[src/rtl/dsi_sched_pkg.sv]
// dsi_sched_pkg: shared state, source-select and mode encodings for the DSI TX packet scheduler.
package dsi_sched_pkg;

    typedef enum logic [2:0] {IDLE, ARB, START, TX, GAP} state_t;

    typedef enum logic {SRC_VID, SRC_CMD} src_t;

    localparam logic MODE_HS = 1'b0;
    localparam logic MODE_LP = 1'b1;

endpackage

[src/rtl/dsi_sched_wdog.sv]
// dsi_sched_wdog: loadable down-counter shared by the inter-packet gap and the TX stall watchdog.
module dsi_sched_wdog #(
    parameter int W = 11
) (
    input  logic         clk_sys,
    input  logic         rst_n,
    input  logic         load,
    input  logic [W-1:0] load_val,
    output logic         done
);

    logic [W-1:0] cnt;

    always_ff @(posedge clk_sys or negedge rst_n)
        if (!rst_n)
            cnt <= '0;
        else if (load)
            cnt <= load_val;
        else if (cnt != '0)
            cnt <= cnt - 1'b1;

    assign done = cnt == '0;

endmodule

[src/rtl/dsi_tx_packet_scheduler.sv]
// dsi_tx_packet_scheduler: arbitrates video and command packets onto the DSI lanes packet write interface,
// with inter-packet gap, command anti-starvation and stall abort.
module dsi_tx_packet_scheduler
    import dsi_sched_pkg::*;
#(
    parameter int GAP_CYCLES     = 8,
    parameter int STARVE_LIMIT   = 4,
    parameter int TIMEOUT_CYCLES = 1024
) (
    input  logic        clk_sys,
    input  logic        rst_n,
    input  logic        enable,
    input  logic        lanes_ready,
    input  logic        vid_valid,
    input  logic [31:0] vid_data,
    input  logic [3:0]  vid_strb,
    input  logic        vid_last,
    output logic        vid_ack,
    input  logic        cmd_valid,
    input  logic [31:0] cmd_data,
    input  logic [3:0]  cmd_strb,
    input  logic        cmd_lp,
    input  logic        cmd_last,
    output logic        cmd_ack,
    output logic [31:0] lanes_write_data,
    output logic [4:0]  lanes_write_strb,
    output logic        lanes_write_rqst,
    output logic        lanes_last_word,
    input  logic        lanes_data_rqst,
    output logic        busy,
    output logic        grant_cmd,
    output logic        err_underrun,
    output logic        err_timeout
);

    localparam int CW = $clog2((TIMEOUT_CYCLES > GAP_CYCLES ? TIMEOUT_CYCLES : GAP_CYCLES) + 1);

    state_t        state, next;
    src_t          src;
    logic          mode;
    logic [3:0]    starve;
    logic          done, load;
    logic [CW-1:0] load_val;
    logic          s_valid, s_last, grant_c, underrun, timeout, live, ack;

    assign s_valid  = src == SRC_CMD ? cmd_valid : vid_valid;
    assign s_last   = src == SRC_CMD ? cmd_last : vid_last;
    assign grant_c  = cmd_valid && (starve == 4'(STARVE_LIMIT) || !vid_valid);
    assign underrun = state == TX && lanes_ready && lanes_data_rqst && !s_valid;
    assign timeout  = state == TX && lanes_ready && !lanes_data_rqst && done;
    assign live     = state == START || state == TX;
    assign ack      = state == TX && lanes_ready && lanes_data_rqst && s_valid;

    always_ff @(posedge clk_sys or negedge rst_n)
        if (!rst_n)
            state <= IDLE;
        else
            state <= next;

    always_comb begin
        next = state;
        case (state)
            IDLE:    next = enable && lanes_ready && done ? ARB : IDLE;
            ARB:     next = cmd_valid || vid_valid ? START : IDLE;
            START:   next = lanes_ready ? TX : GAP;
            TX:      next = !lanes_ready || underrun || timeout || (lanes_data_rqst && s_last) ? GAP : TX;
            GAP:     next = done ? IDLE : GAP;
            default: next = IDLE;
        endcase
    end

    always_comb begin
        busy             = live;
        lanes_write_rqst = state == START;
        lanes_write_data = live ? (src == SRC_CMD ? cmd_data : vid_data) : '0;
        lanes_write_strb = live ? {mode, src == SRC_CMD ? cmd_strb : vid_strb} : '0;
        lanes_last_word  = live && s_last;
        vid_ack          = ack && src == SRC_VID;
        cmd_ack          = ack && src == SRC_CMD;
        grant_cmd        = src == SRC_CMD;
    end

    // One counter: loaded with the gap on any entry to GAP, with the watchdog on TX entry and every word request.
    assign load     = (next == GAP && state != GAP) || (state == START && next == TX) ||
                      (state == TX && next == TX && lanes_data_rqst);
    assign load_val = next == GAP ? CW'(GAP_CYCLES) : CW'(TIMEOUT_CYCLES - 1);

    dsi_sched_wdog #(.W(CW)) u_wdog (
        .clk_sys  (clk_sys),
        .rst_n    (rst_n),
        .load     (load),
        .load_val (load_val),
        .done     (done)
    );

    always_ff @(posedge clk_sys or negedge rst_n)
        if (!rst_n) begin
            src    <= SRC_VID;
            mode   <= MODE_HS;
            starve <= '0;
        end else if (state == ARB) begin
            if (grant_c) begin
                src    <= SRC_CMD;
                mode   <= cmd_lp ? MODE_LP : MODE_HS;
                starve <= '0;
            end else if (vid_valid) begin
                src    <= SRC_VID;
                mode   <= MODE_HS;
                starve <= cmd_valid && starve != 4'(STARVE_LIMIT) ? starve + 1'b1 : starve;
            end
        end

    always_ff @(posedge clk_sys or negedge rst_n)
        if (!rst_n) begin
            err_underrun <= 1'b0;
            err_timeout  <= 1'b0;
        end else begin
            err_underrun <= (err_underrun && enable) || underrun;
            err_timeout  <= (err_timeout && enable) || timeout;
        end

endmodule

[config.mk]
export PLATFORM = asap7
export DESIGN_NAME = dsi_tx_packet_scheduler
export DESIGN_NICKNAME = d
export VERILOG_FILES = /design/src/rtl/dsi_sched_pkg.sv /design/src/rtl/dsi_sched_wdog.sv /design/src/rtl/dsi_tx_packet_scheduler.sv
export SDC_FILE = /design/constraint.sdc
export NUM_CORES = 1
export LEC_CHECK = 0
export BUFFER_PORTS_ARGS = -buffer_cell BUFx2_ASAP7_75t_R
export CAP_MARGIN = 40
export CORE_ASPECT_RATIO = 1.1
export CORE_UTILIZATION = 45
export CORNER = BC
export CTS_CLUSTER_DIAMETER = 25
export CTS_CLUSTER_SIZE = 28
export DETAILED_ROUTE_END_ITERATION = 6
export PLACE_DENSITY = 0.83
export SKIP_LAST_GASP = 1
export SLEW_MARGIN = 5
export SYNTH_ARGS = -nofsm -noshare
export SYNTH_HDL_FRONTEND = slang
export SYNTH_HIERARCHICAL = 1
export SYNTH_MINIMUM_KEEP_SIZE = 0
export SYNTH_SLANG_ARGS = --single-unit
[constraint.sdc]
# times in ps, capacitances in fF
create_clock -name clk_sys -period 303 [get_ports clk_sys]
set_input_delay 15.15 -clock clk_sys [delete_from_list [all_inputs] [get_ports clk_sys]]
set_output_delay 15.15 -clock clk_sys [all_outputs]
set_load 2 [all_outputs]
[asap7_excerpts/config.mk]
# From asap7/config.mk (excerpt)
# The design's config.mk overrides what is set with ?=.
export DONT_USE_CELLS          = *x1p*_ASAP7* *xp*_ASAP7*
export DONT_USE_CELLS          += SDF* ICG*
export MIN_ROUTING_LAYER       ?= M2
export MIN_CLK_ROUTING_LAYER   ?= M4
export MAX_ROUTING_LAYER       ?= M7
[asap7_excerpts/tech.lef]
# From asap7/lef/asap7_tech_1x_201209.lef (excerpt)
LAYER M2
  TYPE ROUTING ;
  DIRECTION HORIZONTAL ;
  WIDTH 0.018 ;
  PITCH 0.045 0.036 ;
END M2
LAYER M3
  TYPE ROUTING ;
  DIRECTION VERTICAL ;
  PITCH 0.036 ;
  WIDTH 0.018 ;
END M3
LAYER M4
  TYPE ROUTING ;
  DIRECTION HORIZONTAL ;
  PITCH 0.048 ;
  WIDTH 0.024 ;
END M4
LAYER M5
  TYPE ROUTING ;
  DIRECTION VERTICAL ;
  PITCH 0.048 ;
  WIDTH 0.024 ;
END M5
LAYER M6
  TYPE ROUTING ;
  DIRECTION HORIZONTAL ;
  PITCH 0.064 ;
  WIDTH 0.032 ;
END M6
LAYER M7
  TYPE ROUTING ;
  DIRECTION VERTICAL ;
  PITCH 0.064 ;
  WIDTH 0.032 ;
  TYPE ROUTING ;
  DIRECTION VERTICAL ;
END M7
# From asap7/lef/asap7sc7p5t_28_R_1x_220121a.lef (excerpt)
SITE asap7sc7p5t
  CLASS CORE ;
  SIZE 0.054 BY 0.270 ;
END asap7sc7p5t
[asap7_excerpts/setRC.tcl]
# From asap7/setRC.tcl (excerpt)
# Resistance in kohm and capacitance in fF, per um of wire. Final timing uses extracted values instead.
set_layer_rc -layer M2 -resistance 4.62311E-02 -capacitance 1.84542E-01
set_layer_rc -layer M3 -resistance 3.63251E-02 -capacitance 1.53955E-01
set_layer_rc -layer M4 -resistance 2.03083E-02 -capacitance 1.89434E-01
set_layer_rc -layer M5 -resistance 1.93005E-02 -capacitance 1.71593E-01
set_layer_rc -layer M6 -resistance 1.18619E-02 -capacitance 1.76146E-01
set_layer_rc -layer M7 -resistance 1.25311E-02 -capacitance 1.47030E-01
set_wire_rc -signal -resistance 3.23151E-02 -capacitance 1.73323E-01
set_wire_rc -clock -resistance 5.13971E-02 -capacitance 1.44549E-01
[asap7_excerpts/cells.lib]
/* An excerpt, not the whole library; the values are those that the flow read. Cells: for some kinds
   of gate, the type with the most instances after synthesis of the first run. Some cells of the
   worst setup path after synthesis of the first run are included. Delay tables are given for some
   arcs of that path, cut to the rows and columns near its slews and loads. Where several tables fit
   an arc's edges, the slowest sets its delay; tables that set no delay on this path are left out.
   The other tables are samples, cut to their first index points. Units and nominal conditions, the
   same in each file, are given once. Everything else is left out. */
/* asap7/lib/NLDM/asap7sc7p5t_AO_RVT_FF_nldm_211120.lib.gz */
library (asap7sc7p5t_AO_RVT_FF_nldm_211120) {
  delay_model : table_lookup;
  capacitive_load_unit (1,ff);
  leakage_power_unit : "1pW";
  time_unit : "1ps";
  voltage_unit : "1V";
  nom_temperature : 0;
  nom_voltage : 0.77;
  operating_conditions (PVT_0P77V_0C) {
    process : 1;
    temperature : 0;
    voltage : 0.77;
  }
  lu_table_template (delay_template_7x7_x1) {
    variable_1 : input_net_transition;
    variable_2 : total_output_net_capacitance;
  }
  cell (AO21x1_ASAP7_75t_R) {
    area : 0.08748;
    leakage_power () {
      value : 82.0151;
    }
    pin (Y) {
      direction : output;
      function : "(A1 * A2) + (B)";
      max_capacitance : 46.08;
      timing () {
        related_pin : "A2";
        timing_sense : positive_unate;
        timing_type : combinational;
        cell_fall (delay_template_7x7_x1) {
          index_1 ("10, 20");
          index_2 ("1.44, 2.88, 5.76");
          values ( \
            "17.0571, 20.8193, 27.7271", \
            "19.6835, 23.4778, 30.3877" \
          );
        }
      }
    }
    pin (A1) {
      direction : input;
      capacitance : 0.620008;
    }
    pin (A2) {
      direction : input;
      capacitance : 0.634173;
    }
    pin (B) {
      direction : input;
      capacitance : 0.634463;
    }
  }
}
/* asap7/lib/NLDM/asap7sc7p5t_INVBUF_RVT_FF_nldm_220122.lib.gz */
library (asap7sc7p5t_INVBUF_RVT_FF_nldm_211120) {
  lu_table_template (delay_template_7x7_x1) {
    variable_1 : input_net_transition;
    variable_2 : total_output_net_capacitance;
  }
  cell (BUFx2_ASAP7_75t_R) {
    area : 0.0729;
    leakage_power () {
      value : 86.9786;
    }
    pin (Y) {
      direction : output;
      function : "A";
      max_capacitance : 92.16;
    }
    pin (A) {
      direction : input;
      capacitance : 0.577042;
    }
  }
  cell (BUFx3_ASAP7_75t_R) {
    area : 0.08748;
    pin (Y) {
      direction : output;
      function : "A";
      max_capacitance : 92.16;
      timing () {
        related_pin : "A";
        timing_sense : positive_unate;
        timing_type : combinational;
        cell_rise (delay_template_7x7_x1) {
          index_1 ("5, 10, 20");
          index_2 ("2.88, 5.76, 11.52");
          values ( \
            "13.2707, 16.1685, 21.4832", \
            "14.7776, 17.6644, 22.9715", \
            "17.495, 20.3944, 25.6585" \
          );
        }
      }
    }
    pin (A) {
      direction : input;
      capacitance : 0.693513;
    }
  }
  cell (INVx1_ASAP7_75t_R) {
    area : 0.04374;
    leakage_power () {
      value : 32.6162;
    }
    pin (Y) {
      direction : output;
      function : "!A";
      max_capacitance : 46.08;
      timing () {
        related_pin : "A";
        timing_sense : negative_unate;
        timing_type : combinational;
        cell_fall (delay_template_7x7_x1) {
          index_1 ("10, 20");
          index_2 ("0.72, 1.44, 2.88, 5.76");
          values ( \
            "5.91043, 7.93671, 11.3697, 17.9746", \
            "7.4414, 10.1602, 14.3589, 21.2492" \
          );
        }
      }
    }
    pin (A) {
      direction : input;
      capacitance : 0.683716;
    }
  }
}
/* asap7/lib/NLDM/asap7sc7p5t_OA_RVT_FF_nldm_211120.lib.gz */
library (asap7sc7p5t_OA_RVT_FF_nldm_211120) {
  lu_table_template (delay_template_7x7_x1) {
    variable_1 : input_net_transition;
    variable_2 : total_output_net_capacitance;
  }
  cell (OA211x2_ASAP7_75t_R) {
    area : 0.11664;
    pin (Y) {
      direction : output;
      function : "(A1 * B * C) + (A2 * B * C)";
      max_capacitance : 92.16;
      timing () {
        related_pin : "B";
        timing_sense : positive_unate;
        timing_type : combinational;
        when : "(A1 * A2 * C)";
        cell_fall (delay_template_7x7_x1) {
          index_1 ("5, 10, 20");
          index_2 ("1.44, 2.88");
          values ( \
            "25.5709, 28.4498", \
            "27.1545, 30.0301", \
            "30.2822, 33.1619" \
          );
        }
      }
    }
    pin (A1) {
      direction : input;
      capacitance : 0.541166;
    }
    pin (A2) {
      direction : input;
      capacitance : 0.570419;
    }
    pin (B) {
      direction : input;
      capacitance : 0.437017;
    }
    pin (C) {
      direction : input;
      capacitance : 0.447261;
    }
  }
}
/* asap7/lib/NLDM/asap7sc7p5t_SIMPLE_RVT_FF_nldm_211120.lib.gz */
library (asap7sc7p5t_SIMPLE_RVT_FF_nldm_250407) {
  lu_table_template (delay_template_7x7) {
    variable_1 : input_net_transition;
    variable_2 : total_output_net_capacitance;
  }
  power_lut_template (power_template_7x7) {
    variable_1 : input_transition_time;
    variable_2 : total_output_net_capacitance;
  }
  cell (AND2x2_ASAP7_75t_R) {
    area : 0.08748;
    cell_leakage_power : 91.3895;
    leakage_power () {
      value : 91.3895;
    }
    pin (Y) {
      direction : output;
      function : "(A * B)";
      max_capacitance : 92.16;
      internal_power () {
        related_pin : "B";
        rise_power (power_template_7x7) {
          index_1 ("5, 10, 20");
          index_2 ("1.44, 2.88");
          values ( \
            "0.577474, 0.596758", \
            "0.568742, 0.585598", \
            "0.557753, 0.568179" \
          );
        }
      }
    }
    pin (A) {
      direction : input;
      capacitance : 0.565527;
    }
    pin (B) {
      direction : input;
      capacitance : 0.577011;
    }
  }
  cell (AND3x4_ASAP7_75t_R) {
    area : 0.20412;
    pin (Y) {
      direction : output;
      function : "(A * B * C)";
      max_capacitance : 184.32;
      timing () {
        related_pin : "C";
        timing_sense : positive_unate;
        timing_type : combinational;
        cell_rise (delay_template_7x7) {
          index_1 ("10, 20");
          index_2 ("2.88, 5.76, 11.52");
          values ( \
            "21.6579, 24.6117, 29.5085", \
            "23.0752, 26.0258, 30.9204" \
          );
        }
      }
    }
    pin (A) {
      direction : input;
      capacitance : 1.08526;
    }
    pin (B) {
      direction : input;
      capacitance : 1.04071;
    }
    pin (C) {
      direction : input;
      capacitance : 1.07619;
    }
  }
  cell (OR5x1_ASAP7_75t_R) {
    area : 0.11664;
    pin (Y) {
      direction : output;
      function : "(A) + (B) + (C) + (D) + (E)";
      max_capacitance : 46.08;
      timing () {
        related_pin : "C";
        timing_sense : positive_unate;
        timing_type : combinational;
        cell_fall (delay_template_7x7) {
          index_1 ("5, 10, 20");
          index_2 ("0.72, 1.44, 2.88");
          values ( \
            "29.7342, 32.9143, 38.0693", \
            "30.6795, 33.8577, 39.0094", \
            "32.4741, 35.6496, 40.7989" \
          );
        }
      }
    }
    pin (A) {
      direction : input;
      capacitance : 0.56734;
    }
    pin (B) {
      direction : input;
      capacitance : 0.522478;
    }
    pin (C) {
      direction : input;
      capacitance : 0.520474;
    }
    pin (D) {
      direction : input;
      capacitance : 0.52088;
    }
    pin (E) {
      direction : input;
      capacitance : 0.561649;
    }
  }
}
/* asap7/lib/NLDM/asap7sc7p5t_SEQ_RVT_FF_nldm_220123.lib */
library (asap7sc7p5t_SEQ_RVT_FF_nldm_220123) {
  lu_table_template (delay_template_7x7) {
    variable_1 : input_net_transition;
    variable_2 : total_output_net_capacitance;
  }
  power_lut_template (passive_power_template_7x1) {
    variable_1 : input_transition_time;
  }
  cell (DFFASRHQNx1_ASAP7_75t_R) {
    area : 0.37908;
    leakage_power () {
      value : 190.671;
    }
    pin (QN) {
      direction : output;
      function : "IQN";
      max_capacitance : 46.08;
      timing () {
        related_pin : "CLK";
        timing_sense : non_unate;
        timing_type : rising_edge;
        cell_rise (delay_template_7x7) {
          index_1 ("5, 10");
          index_2 ("2.88, 5.76");
          values ( \
            "46.3054, 55.9834", \
            "47.8334, 57.5094" \
          );
        }
      }
    }
    pin (CLK) {
      direction : input;
      capacitance : 0.503152;
      internal_power () {
        when : "(!D * !RESETN * !SETN * !QN)";
        rise_power (passive_power_template_7x1) {
          index_1 ("5, 10");
          values ( \
            "0.3345, 0.32966" \
          );
        }
      }
    }
    pin (D) {
      direction : input;
      capacitance : 0.623429;
    }
    pin (RESETN) {
      direction : input;
      capacitance : 0.802909;
    }
    pin (SETN) {
      direction : input;
      capacitance : 1.16446;
    }
    ff (IQN,IQNN) {
      clear : "!SETN";
      clocked_on : "CLK";
      next_state : "!D";
      preset : "!RESETN";
    }
  }
}
The excerpt's cells in the synthesized netlist of the first run

Cells by type:

| cell type                     | count | area (µm²) |
|---|---|---|
| AND2x2                        | 80    | 6.998 |
| AO21x1                        | 48    | 4.199 |
| DFFASRHQNx1                   | 22    | 8.340 |
| INVx1                         | 20    | 0.875 |
| BUFx2                         | 13    | 0.948 |
| AND3x4                        | 3     | 0.612 |
| BUFx3                         | 2     | 0.175 |
| OA211x2                       | 1     | 0.117 |
| OR5x1                         | 1     | 0.117 |
| types not in the excerpt (25) | 69    | 7.859 |
| all cells                     | 259   | 30.239 |

Worst setup path after synthesis of the first run, arc by arc

No wires, ideal clock.

Path kind: flip-flop to flip-flop
Launch clock arrival: 0.0 ps

Arcs:

| cell type   | timing arc | transitions  | input slew (ps) | fanout | load (fF) | arc delay (ps) |
|---|---|---|---|---|---|---|
| DFFASRHQNx1 | CLK -> QN  | rise -> rise | 0.0             | 4      | 3.41      | 46.6 |
| AND5x2      | C -> Y     | rise -> rise | 30.5            | 3      | 2.73      | 33.8 |
| AND3x4      | C -> Y     | rise -> rise | 16.3            | 6      | 5.40      | 25.1 |
| INVx1       | A -> Y     | rise -> fall | 14.4            | 1      | 0.52      | 5.9 |
| OR5x1       | C -> Y     | fall -> fall | 6.5             | 1      | 0.43      | 28.7 |
| OA211x2     | B -> Y     | fall -> fall | 9.8             | 2      | 1.21      | 26.6 |
| AO21x1      | A2 -> Y    | fall -> fall | 10.7            | 3      | 2.90      | 21.0 |
| AOI21x1     | A1 -> Y    | fall -> rise | 17.5            | 1      | 0.69      | 9.1 |
| BUFx3       | A -> Y     | rise -> rise | 11.6            | 6      | 6.66      | 18.9 |
| INVx1       | A -> Y     | rise -> fall | 16.5            | 6      | 4.52      | 17.2 |
| AND3x1      | C -> Y     | fall -> fall | 24.9            | 1      | 0.94      | 17.6 |
| AOI221x1    | B2 -> Y    | fall -> rise | 7.7             | 1      | 0.63      | 10.2 |
| AO21x1      | B -> Y     | rise -> rise | 15.1            | 1      | 0.62      | 12.6 |

Data arrival time: 273.4 ps
Data required time: 288.3 ps
Setup slack: 14.9 ps

==> results of run 1 <==
registers in the layout (all words and copies together), names as in the netlist:
name,flops
mode,1
state,3
err_timeout,1
err_underrun,1
u_wdog/cnt,11
grant_cmd,1
starve,4
cells in the final DEF, fill, tap and decap left out, types with 2 or more instances in the layout:
cell type                instances
OR2x2_ASAP7_75t_R                2
OA21x2_ASAP7_75t_R               3
AO32x1_ASAP7_75t_R               4
AND2x2_ASAP7_75t_R              80
NAND2x1_ASAP7_75t_R              3
NOR2x1_ASAP7_75t_R               4
INVx1_ASAP7_75t_R               20
BUFx3_ASAP7_75t_R                7
AO221x2_ASAP7_75t_R              3
OR3x1_ASAP7_75t_R                4
XNOR2x2_ASAP7_75t_R              4
AOI21x1_ASAP7_75t_R              4
AO21x1_ASAP7_75t_R              48
AND4x1_ASAP7_75t_R               5
OR4x1_ASAP7_75t_R                2
AND3x1_ASAP7_75t_R              11
TIEHIx1_ASAP7_75t_R             23
NOR3x1_ASAP7_75t_R               2
AND3x4_ASAP7_75t_R               3
DFFASRHQNx1_ASAP7_75t_R         22
BUFx2_ASAP7_75t_R              134
AO22x1_ASAP7_75t_R               6
metrics by stage:
| step | cells | instance area (sq um) | power [mW] | hold WS [ps] | utilization (%) |
|---|---|---|---|---|---|
| finish | 467 | 42.1 | 0.424 | 2.97 | 64.7 |
| global route | 467 | 42.1 | 0.439 | 2.94 | 64.7 |
| CTS | 467 | 42.1 | 0.425 | 2.63 | 64.7 |
| detailed placement | 459 | 41.5 | 0.380 | 26.9 | 63.8 |
| global placement | 459 | 41.5 | 0.376 | 26.7 | 63.8 |
| floorplan | 280 | 31.2 | 0.337 | -1.75 | - |
Yosys cell counts, drive strengths merged (3+ instances only):
| cell type | n |
|---|---|
| AND2 | 80 |
| NOR2 | 5 |
| DFFASRHQN | 22 |
| OA21 | 3 |
| AO221 | 4 |
| BUF | 16 |
| AND4 | 5 |
| AO22 | 6 |
| OR3 | 4 |
| NAND2 | 3 |
| AO21 | 48 |
| XNOR2 | 4 |
| AND3 | 14 |
| INV | 21 |
| AOI21 | 4 |
| AO32 | 4 |
power groups by stage:
stage               logic, mW  registers [mW]  clock network [mW]
finish                  0.211           0.169              0.0447
global placement        0.206           0.170                   0
floorplan               0.172           0.165                   0
detailed placement      0.208           0.172                   0
CTS                     0.211           0.169              0.0454
global route            0.219           0.172              0.0485
cells by family (layout without fill, tap and decap cells):
| logic type | Yosys count | count (layout) | synth area share [%] |
|---|---|---|---|
| other | 3 | 24 | 0.434 |
| flip-flops | 22 | 22 | 27.6 |
| buffers and inverters | 37 | 162 | 7.43 |
| XOR/XNOR | 4 | 4 | 2.12 |
| AO/OA/AOI/OAI | 73 | 73 | 24.7 |
| AND/OR/NAND/NOR | 120 | 120 | 37.8 |
routing by layer:
| layer | routed length, um | share of wire, % | vias to the layer above |
|---|---|---|---|
| M7 | 0 | 0 | - |
| M6 | 0 | 0 | 0 |
| M5 | 26 | 3.2 | 0 |
| M4 | 135 | 16 | 38 |
| M3 | 350 | 42 | 230 |
| M2 | 312 | 38 | 1484 |
| M1 | - | - | 1147 |
final cells by class:
cell class | instances | area (sq um)
Timing Repair Buffer | 138 | 10.2
Tap cell | 62 | 1.81
Tie cell | 24 | 1.05
Clock buffer | 3 | 0.219
Multi-Input combinational cell | 197 | 19.5
Sequential cell | 22 | 8.34
Inverter | 21 | 0.977
Fill cell | 366 | 23.0
worst min-delay path, cell delays in order:
cell and delay, ps:
BUFx2_ASAP7_75t_R 10, BUFx2_ASAP7_75t_R 13, INVx1_ASAP7_75t_R 7, OAI21x1_ASAP7_75t_R 6
worst min path at each step:
stage,slack [ps],startpoint,depth (start not counted),endpoint
2_1_floorplan,-2,rst_n,0,err_timeout
3_3_place_gp,27,rst_n,1,u_wdog/cnt[8]
3_5_place_dp,27,rst_n,1,u_wdog/cnt[7]
4_1_cts,3,enable,4,err_underrun
5_1_grt,3,cmd_lp,3,mode
6_report,3,enable,4,err_underrun
==> reports/qor.tcl, run 1 <==
set qor(outcome) {complete, no violations}
set qor(htreeDepth) 1
set qor(final.setup.worst_slack_ps) 14.3
set qor(worstMarginPinSlew_ps) 87.9
set qor(routabilityCongestion) 0.534
set qor(groute.usage.overall_pct) 9.60
set qor(number_of_top_level_pins) 127
set qor(async_flop_share_pct) 100
set qor(min_path_type) {primary input to flop}
set qor(cts.sink_count) 22
set qor(die-width_um) 9.82
set qor(synth_top_cell_area_share_pct) 27.6
set qor(grt_setup_unrepaired) {no}
set qor(path_depth) 11
set qor(cts_resized) 0
set qor(grtUsagem4_pct) 3.13
set qor(power_frac_clock_pct) 10.5
set qor(worst_r2r_startpoint) {u_wdog/cnt[0]}
set qor(worstSetupStartpointType) {flop}
set qor(die_area_sq_um) 104
set qor(post_synthesis_sequential_element_count) 22
set qor(power.net_switching_mw) 0.153
set qor(regToRegSetupSlack_ps) 14
set qor(synth.avg_cell_area_sq_um) 0.117
set qor(critical_path_class) {flop to flop}
set qor(powerDensity_nw_per_um2) 10100
set qor(synth-seq-area-share_pct) 27.6
set qor(num-nets-final) 489
set qor(synthDistinctLibCells) 34
set qor(grt-ovfl-total) 0
set qor(switching_share_pct) 36.1
set qor(setup-violations-final) 0
set qor(clock-skew-final_ps) 2.81
set qor(critical_path.cell_chain) {AND3x4, AND3x4, INVx1, OR5x1, OA211x2, AO21x1, AOI21x1, INVx1, AND3x1, AOI221x1, AO21x1}
set qor(core_region_area_sq_um) 65.1
set qor(slew_violations) 0
set qor(p_seq_share_pct) 39.8
set qor(die_height_um) 10.6
set qor(area_of_the_mapped_netlist_sq_um) 30.2
set qor(synth_top_cells_by_area) {DFFASRHQNx1_ASAP7_75t_R 28%, AND2x2_ASAP7_75t_R 23%, AO21x1_ASAP7_75t_R 14%}
set qor(total_leakage_power_nw) 25.5
set qor(critical_path_buf_inv_count) 2
set qor(reg2regPathDepth) 11
set qor(antenna_cells_inserted) 0
set qor(number_of_clock_buffers_inserted_by_tritoncts) 3
set qor(busiest_layer) {M2}
set qor(max_cap_violations) 0
set qor(layout_worst_path_cycle_share_pct) 95.3
set qor(ctsRootBufferMaster) {BUFx2_ASAP7_75t_R}
set qor(yosysWarningCount) 33
set qor(pre_cts_slack_ps) 19.7
set qor(path_clk_slew_ps) 25
set qor(routed_wire_length_per_instance_um) 1.76
set qor(clk_path_buf_depth) 2
set qor(timing.critical_path.arrival_ps) 312
set qor(comb_power_share_pct) 49.6
set qor(place.detailed.hpwl_um) 681
set qor(drt_first_pass_iters) 3
set qor(slowest_delay_ps) 56
set qor(routed-via-count) 2899
set qor(fmaxAchievable_mhz) 3460
set qor(routed_wirelength_um) 824
set qor(post_cts_setup_repair_bufs) 0
set qor(remaining_drc_errors) 0
set qor(timing.max_slew.rel_slack_pct) 72.5
set qor(critPathRequiredTime_ps) 326
set qor(cts_tree) {built}
set qor(use_m3_pct) 17.7
set qor(ys_dominant_reg_cell) {DFFASRHQNx1_ASAP7_75t_R}
set qor(category_of_cells_accounting_for_the_largest_share_of_critical_path_delay) {simple AND/OR/NAND/NOR gates}
set qor(netlist_instances) 259
set qor(drt.antenna.violating_nets) 0
set qor(p_int_mw) 0.271
set qor(setup.worst_path.start) {u_wdog/cnt[0]}
set qor(path_max_fanout) 8
set qor(post-synth-top-area-cell) {DFFASRHQNx1_ASAP7_75t_R}
set qor(cts_hold_buffers) 5
set qor(drtIter0Drc) 77
set qor(io_buffers) 126
set qor(grt_pass1_vias) 2730
set qor(area.growth.synth_to_final_pct) 39.2
set qor(worst_path_max_delay_cell) {DFFASRHQNx1_ASAP7_75t_R}
set qor(clk-insertion-delay-late_ps) 35
set qor(crit-reg2reg-capture) {u_wdog/cnt[7]}
set qor(endpoint_kind) {flop}
set qor(grt_first_pass_wirelength_mm) 1.31
set qor(finalCriticalPeriod_ps) 289
set qor(pin_count_of_the_biggest_net_entering_global_routing) 38
set qor(finalSetupTns_ps) 0
set qor(row_count) 31
set qor(peakVddDrop_v) 0.00253
set qor(initial_utilization_pct) 46.5
set qor(final_layout_size_suffix_gt1_share_pct) 59.3
set qor(post_drt_via_cell_ratio) 6.21
set qor(crit_path_end) {u_wdog/cnt[7]}
set qor(grt.m2_usage_pct) 23.6
set qor(final-hold-violation-count) 0
(Power assumes the default switching activity.)
==> inputs of run 2 (changes only) <==
CTS_BUF_LIST = BUFx4_ASAP7_75t_R BUFx8_ASAP7_75t_R   (was default)
==> reports/qor.tcl, run 2 (synthesized netlist as in run 1, its figures left out) <==
set qor(worstSetupStartpointType) {flop}
set qor(final-instance-count-excl-fill) 467
set qor(path_clk_slew_ps) 17
set qor(comb_power_share_pct) 48.3
set qor(outcome) {complete, no violations}
set qor(timing.critical_path.arrival_ps) 315
set qor(htreeDepth) 1
set qor(drt.antenna.violating_nets) 0
set qor(power_frac_clock_pct) 12.8
set qor(clk_path_buf_depth) 2
set qor(layout_worst_path_cycle_share_pct) 95.2
set qor(die_height_um) 10.6
set qor(regMostFlops) {u_wdog/cnt}
set qor(number_of_top_level_pins) 127
set qor(initial_utilization_pct) 46.5
set qor(worst_path_max_delay_cell) {DFFASRHQNx1_ASAP7_75t_R}
set qor(power.net_switching_mw) 0.154
set qor(place.detailed.hpwl_um) 681
set qor(antenna_cells_inserted) 0
set qor(peakVddDrop_v) 0.00255
set qor(final_core_util_pct) 64.8
set qor(routabilityCongestion) 0.534
set qor(highest_count_cells_in_the_layout_ignoring_fill_and_taps) {131 x BUFx2_ASAP7_75t_R, 80 x AND2x2_ASAP7_75t_R, 48 x AO21x1_ASAP7_75t_R, 23 x TIEHIx1_ASAP7_75t_R, 22 x DFFASRHQNx1_ASAP7_75t_R}
set qor(p_seq_share_pct) 38.9
set qor(critPathRequiredTime_ps) 330
set qor(max_cap_violations) 0
set qor(number_of_clock_buffers_inserted_by_tritoncts) 3
set qor(min_path_type) {primary input to flop}
set qor(area_occupied_by_multi_input_gates_sq_um) 19.5
set qor(powerDensity_nw_per_um2) 10400
set qor(slew_violations) 0
set qor(routed_wirelength_um) 828
set qor(regArea_sq_um) 8.34
set qor(most_common_cell_after_layout_fill_and_taps_aside) {BUFx2_ASAP7_75t_R}
set qor(drtIter0Drc) 67
set qor(largest_reg_flops) 11
set qor(die_area_sq_um) 104
set qor(final_layout_size_suffix_gt1_share_pct) 59.3
set qor(core_region_area_sq_um) 65.1
set qor(row_count) 31
set qor(total_leakage_power_nw) 25.6
set qor(endpoint_kind) {flop}
set qor(slowest_delay_ps) 55
set qor(largestRegisters) {u_wdog/cnt x11, starve x4, state x3}
set qor(timing.max_slew.rel_slack_pct) 72.5
set qor(grt_pass1_vias) 2730
set qor(path_max_fanout) 8
set qor(critical_path_buf_inv_count) 2
set qor(num-nets-final) 489
set qor(clk-insertion-delay-late_ps) 39
set qor(layout.filler_cells) 363
set qor(final-hold-violation-count) 0
set qor(fmaxAchievable_mhz) 3470
set qor(finalCriticalPeriod_ps) 288
set qor(io_buffers) 126
set qor(dpl.cell_count) 459
set qor(switching_share_pct) 35.4
set qor(routed_wire_length_per_instance_um) 1.77
set qor(grt-ovfl-total) 0
set qor(p_int_mw) 0.282
set qor(area.growth.synth_to_final_pct) 39.4
set qor(m4_wire_len_um) 133
set qor(pin_count_of_the_biggest_net_entering_global_routing) 38
set qor(grt_setup_unrepaired) {no}
set qor(detailroute.wirelength.m3_um) 350
set qor(finalSetupTns_ps) 0
set qor(category_of_cells_accounting_for_the_largest_share_of_critical_path_delay) {simple AND/OR/NAND/NOR gates}
set qor(drt_first_pass_iters) 3
set qor(cts.sink_count) 22
set qor(critical_path_class) {flop to flop}
set qor(post_drt_via_cell_ratio) 6.24
set qor(worstMarginPinSlew_ps) 87.9
set qor(routed-via-count) 2915
set qor(die-width_um) 9.82
set qor(cts_tree) {built}
set qor(clock-skew-final_ps) 2.33
set qor(ctsRootBufferMaster) {BUFx4_ASAP7_75t_R}
set qor(remaining_drc_errors) 0
set qor(cts_resized) 0
set qor(setup-violations-final) 0
set qor(groute.usage.overall_pct) 9.60
set qor(critical_path.cell_chain) {AND3x4, AND3x4, INVx1, OR5x1, OA211x2, AO21x1, AOI21x1, INVx1, AND3x1, AOI221x1, AO21x1}
set qor(m2Wirelength_um) 317
set qor(grt_first_pass_wirelength_mm) 1.31
## run 2: metrics by stage
step	cell area (sq um)	setup slack (ps)	hold slack, ps	power (mW)
after floorplan	31.2	14.9	-1.75	0.337
after global placement	41.5	22.9	26.7	0.376
after detailed placement	41.5	19.7	26.9	0.380
after CTS	42.2	17.9	0.217	0.436
after global routing	42.2	5.92	1.15	0.450
final	42.2	14.5	0.243	0.437
## run 2: what timing repair did
action / 4_1_cts / 5_1_grt
setup buffers: 0 / 0
hold buffers: 5 / 0
endpoints found under the setup margin: 0 / 0
endpoints found under the hold margin: 26 / 0
## run 2: path summary, 6_finish.rpt
path | startpoint | end | slack (ps) | cells after the start
max | u_wdog/cnt[0] | u_wdog/cnt[7] | 15 | 11
min | enable | err_underrun | 0.2 | 4
max reg2reg | u_wdog/cnt[0] | u_wdog/cnt[7] | 15 | 11
min reg2reg | err_underrun | err_underrun | 39 | 1
max in group asynchronous | rst_n | starve[0] | 281 | 3
min in group asynchronous | rst_n | u_wdog/cnt[7] | 7 | 3
## run 2: layout make-up
| type | instances | share of cell area (%) |
|---|---|---|
| clock buffer | 3 | 0.726 |
| sequential | 22 | 19.8 |
| inverter | 21 | 2.32 |
| tap | 62 | 4.29 |
| tie | 24 | 2.49 |
| multi-input combinational | 197 | 46.3 |
| timing repair buffer | 138 | 24.1 |
## run 2: worst min-delay path: cells and delay by family
kind                   cells  cell delay [ps]
buffers and inverters      3               30
AOI/OAI and AO/OA          1                6
## run 2: metal layers
layer / up-vias / track usage (%) / part of all wire (%)
M7: - / 0 / 0
M6: 0 / 0 / 0
M5: 0 / 2.47 / 3.3
M4: 40 / 3.13 / 16
M3: 237 / 17.7 / 42
M2: 1491 / 23.6 / 38
M1: 1147 / - / -
## run 2: power by group through the flow
stage                     sequential (mW)  clock [mW]  combinational (mW)
after floorplan                     0.165           0               0.172
after global placement              0.170           0               0.206
after detailed placement            0.172           0               0.208
after CTS                           0.170      0.0558               0.211
after global routing                0.172      0.0589               0.219
final                               0.170      0.0559               0.211
==> inputs of run 3 (changes only) <==
CORE_ASPECT_RATIO = 0.6   (was 1.1)
REMOVE_ABC_BUFFERS = 1   (was default)
==> reports/qor.tcl, run 3 (synthesized netlist as in run 1, its figures left out) <==
set qor(min_path_type) {primary input to flop}
set qor(grt_first_pass_wirelength_mm) 1.29
set qor(path_max_fanout) 8
set qor(path_clk_slew_ps) 18
set qor(pin_count_of_the_biggest_net_entering_global_routing) 38
set qor(cts_resized) 0
set qor(drt_first_pass_iters) 2
set qor(cts.sink_count) 22
set qor(worstSetupStartpointType) {flop}
set qor(die_height_um) 8.35
set qor(largestRegisters) {u_wdog/cnt x11, starve x4, state x3}
set qor(failed_checks) {negative hold slack}
set qor(critical_path_class) {flop to flop}
set qor(regMostFlops) {u_wdog/cnt}
set qor(detailroute.wirelength.m3_um) 366
set qor(die_area_sq_um) 105
set qor(finalCriticalPeriod_ps) 290
set qor(final.setup.worst_slack_ps) 12.7
set qor(grt-ovfl-total) 0
set qor(number_of_top_level_pins) 127
set qor(slew_violations) 0
set qor(powerDensity_nw_per_um2) 10400
set qor(final-instance-count-excl-fill) 449
set qor(top_layer) {M5}
set qor(critPathRequiredTime_ps) 329
set qor(place.detailed.hpwl_um) 700
set qor(peakVddDrop_v) 0.0103
set qor(cts_hold_buffers) 5
set qor(num-nets-final) 487
set qor(clk_path_buf_depth) 2
set qor(setup-violations-final) 0
set qor(drt.antenna.violating_nets) 0
set qor(m4_wire_len_um) 110
set qor(routabilityCongestion) 0.559
set qor(timing.critical_path.arrival_ps) 316
set qor(final_core_util_pct) 63.5
set qor(remaining_drc_errors) 0
set qor(m2Wirelength_um) 270
set qor(layout_worst_path_cycle_share_pct) 95.8
set qor(largest_reg_flops) 11
set qor(ctsRootBufferMaster) {BUFx4_ASAP7_75t_R}
set qor(grt_setup_unrepaired) {no}
set qor(dpl.cell_count) 441
set qor(most_common_cell_after_layout_fill_and_taps_aside) {BUFx2_ASAP7_75t_R}
set qor(row_count) 23
set qor(worst_hold_slack_ps) -0.0111
set qor(drtIter0Drc) 53
set qor(post_drt_via_cell_ratio) 6.55
set qor(endpoint_kind) {flop}
set qor(htreeDepth) 1
set qor(total_leakage_power_nw) 25.4
set qor(timing.max_slew.rel_slack_pct) 71.6
set qor(die-width_um) 12.6
set qor(worstMarginPinSlew_ps) 90.8
set qor(outcome) {finished, violations left}
set qor(pre_cts_slack_ps) 17.2
set qor(clk-insertion-delay-late_ps) 39
set qor(highest_count_cells_in_the_layout_ignoring_fill_and_taps) {131 x BUFx2_ASAP7_75t_R, 80 x AND2x2_ASAP7_75t_R, 48 x AO21x1_ASAP7_75t_R, 23 x TIEHIx1_ASAP7_75t_R, 22 x DFFASRHQNx1_ASAP7_75t_R}
set qor(routed_wirelength_um) 833
set qor(final_layout_size_suffix_gt1_share_pct) 59.1
set qor(io_buffers) 126
set qor(groute.usage.overall_pct) 9.47
set qor(core_region_area_sq_um) 65.4
set qor(max_cap_violations) 0
set qor(routed_wire_length_per_instance_um) 1.86
set qor(area.growth.synth_to_final_pct) 37.3
set qor(initial_utilization_pct) 46.2
set qor(final-hold-violation-count) 1
set qor(fmaxAchievable_mhz) 3440
set qor(grt_pass1_vias) 2792
set qor(number_of_clock_buffers_inserted_by_tritoncts) 3
set qor(cts_tree) {built}
set qor(layout.filler_cells) 370
set qor(routed-via-count) 2943
set qor(post_cts_setup_repair_bufs) 0
set qor(clock-skew-final_ps) 2.27
set qor(antenna_cells_inserted) 0
## run 3: per-layer routing
metal  track usage, %  vias up
M6                  0        0
M4               5.12      109
M5               5.96        0
M2               18.8     1457
M7                  0        -
M3               17.1      234
M1                  -     1143
## run 3: critical path, cell delays in order, from the launching register on
cell                     delay [ps]
DFFASRHQNx1_ASAP7_75t_R          55
AND3x4_ASAP7_75t_R               30
AND3x4_ASAP7_75t_R               26
INVx1_ASAP7_75t_R                 7
OR5x1_ASAP7_75t_R                29
OA211x2_ASAP7_75t_R              27
AO21x1_ASAP7_75t_R               21
AOI21x1_ASAP7_75t_R              12
INVx1_ASAP7_75t_R                21
AND3x1_ASAP7_75t_R               20
AOI221x1_ASAP7_75t_R             11
AO21x1_ASAP7_75t_R               15
## run 3: worst paths after layout
check                              start       endpoint  slack (ps)  depth (start not counted)
hold reg to reg             err_underrun   err_underrun          39                          1
max in group asynchronous          rst_n      starve[3]         280                          3
setup / recovery           u_wdog/cnt[0]  u_wdog/cnt[7]          13                         11
min in group asynchronous          rst_n  u_wdog/cnt[0]           6                          3
hold / removal                    enable   err_underrun       -0.01                          4
setup reg to reg           u_wdog/cnt[0]  u_wdog/cnt[7]          13                         11
## run 3: stage by stage
step / power [mW] / TNS (ps) / cell area (sq um)
6_report: 0.433 / 0 / 41.5
5_1_grt: 0.446 / 0 / 41.5
4_1_cts: 0.432 / 0 / 41.5
3_5_place_dp: 0.376 / 0 / 40.9
3_3_place_gp: 0.373 / 0 / 40.9
2_1_floorplan: 0.329 / -1105 / 29.9
## run 3: cell type report
type | count | area, sq um | share of cell area (%)
Clock buffer | 3 | 0.306 | 0.737
Inverter | 21 | 0.977 | 2.35
Multi-Input combinational cell | 197 | 19.5 | 47.0
Sequential cell | 22 | 8.34 | 20.1
Tap cell | 46 | 1.34 | 3.23
Tie cell | 24 | 1.05 | 2.53
Timing Repair Buffer | 136 | 9.99 | 24.1
## run 3: power breakdown
| group | switching, mW | leakage, nW | internal (mW) |
|---|---|---|---|
| combinational | 0.0803 | 22.8 | 0.124 |
| clock | 0.0320 | 0.228 | 0.0240 |
| sequential | 0.0414 | 2.38 | 0.130 |
| total | 0.154 | 25.4 | 0.279 |
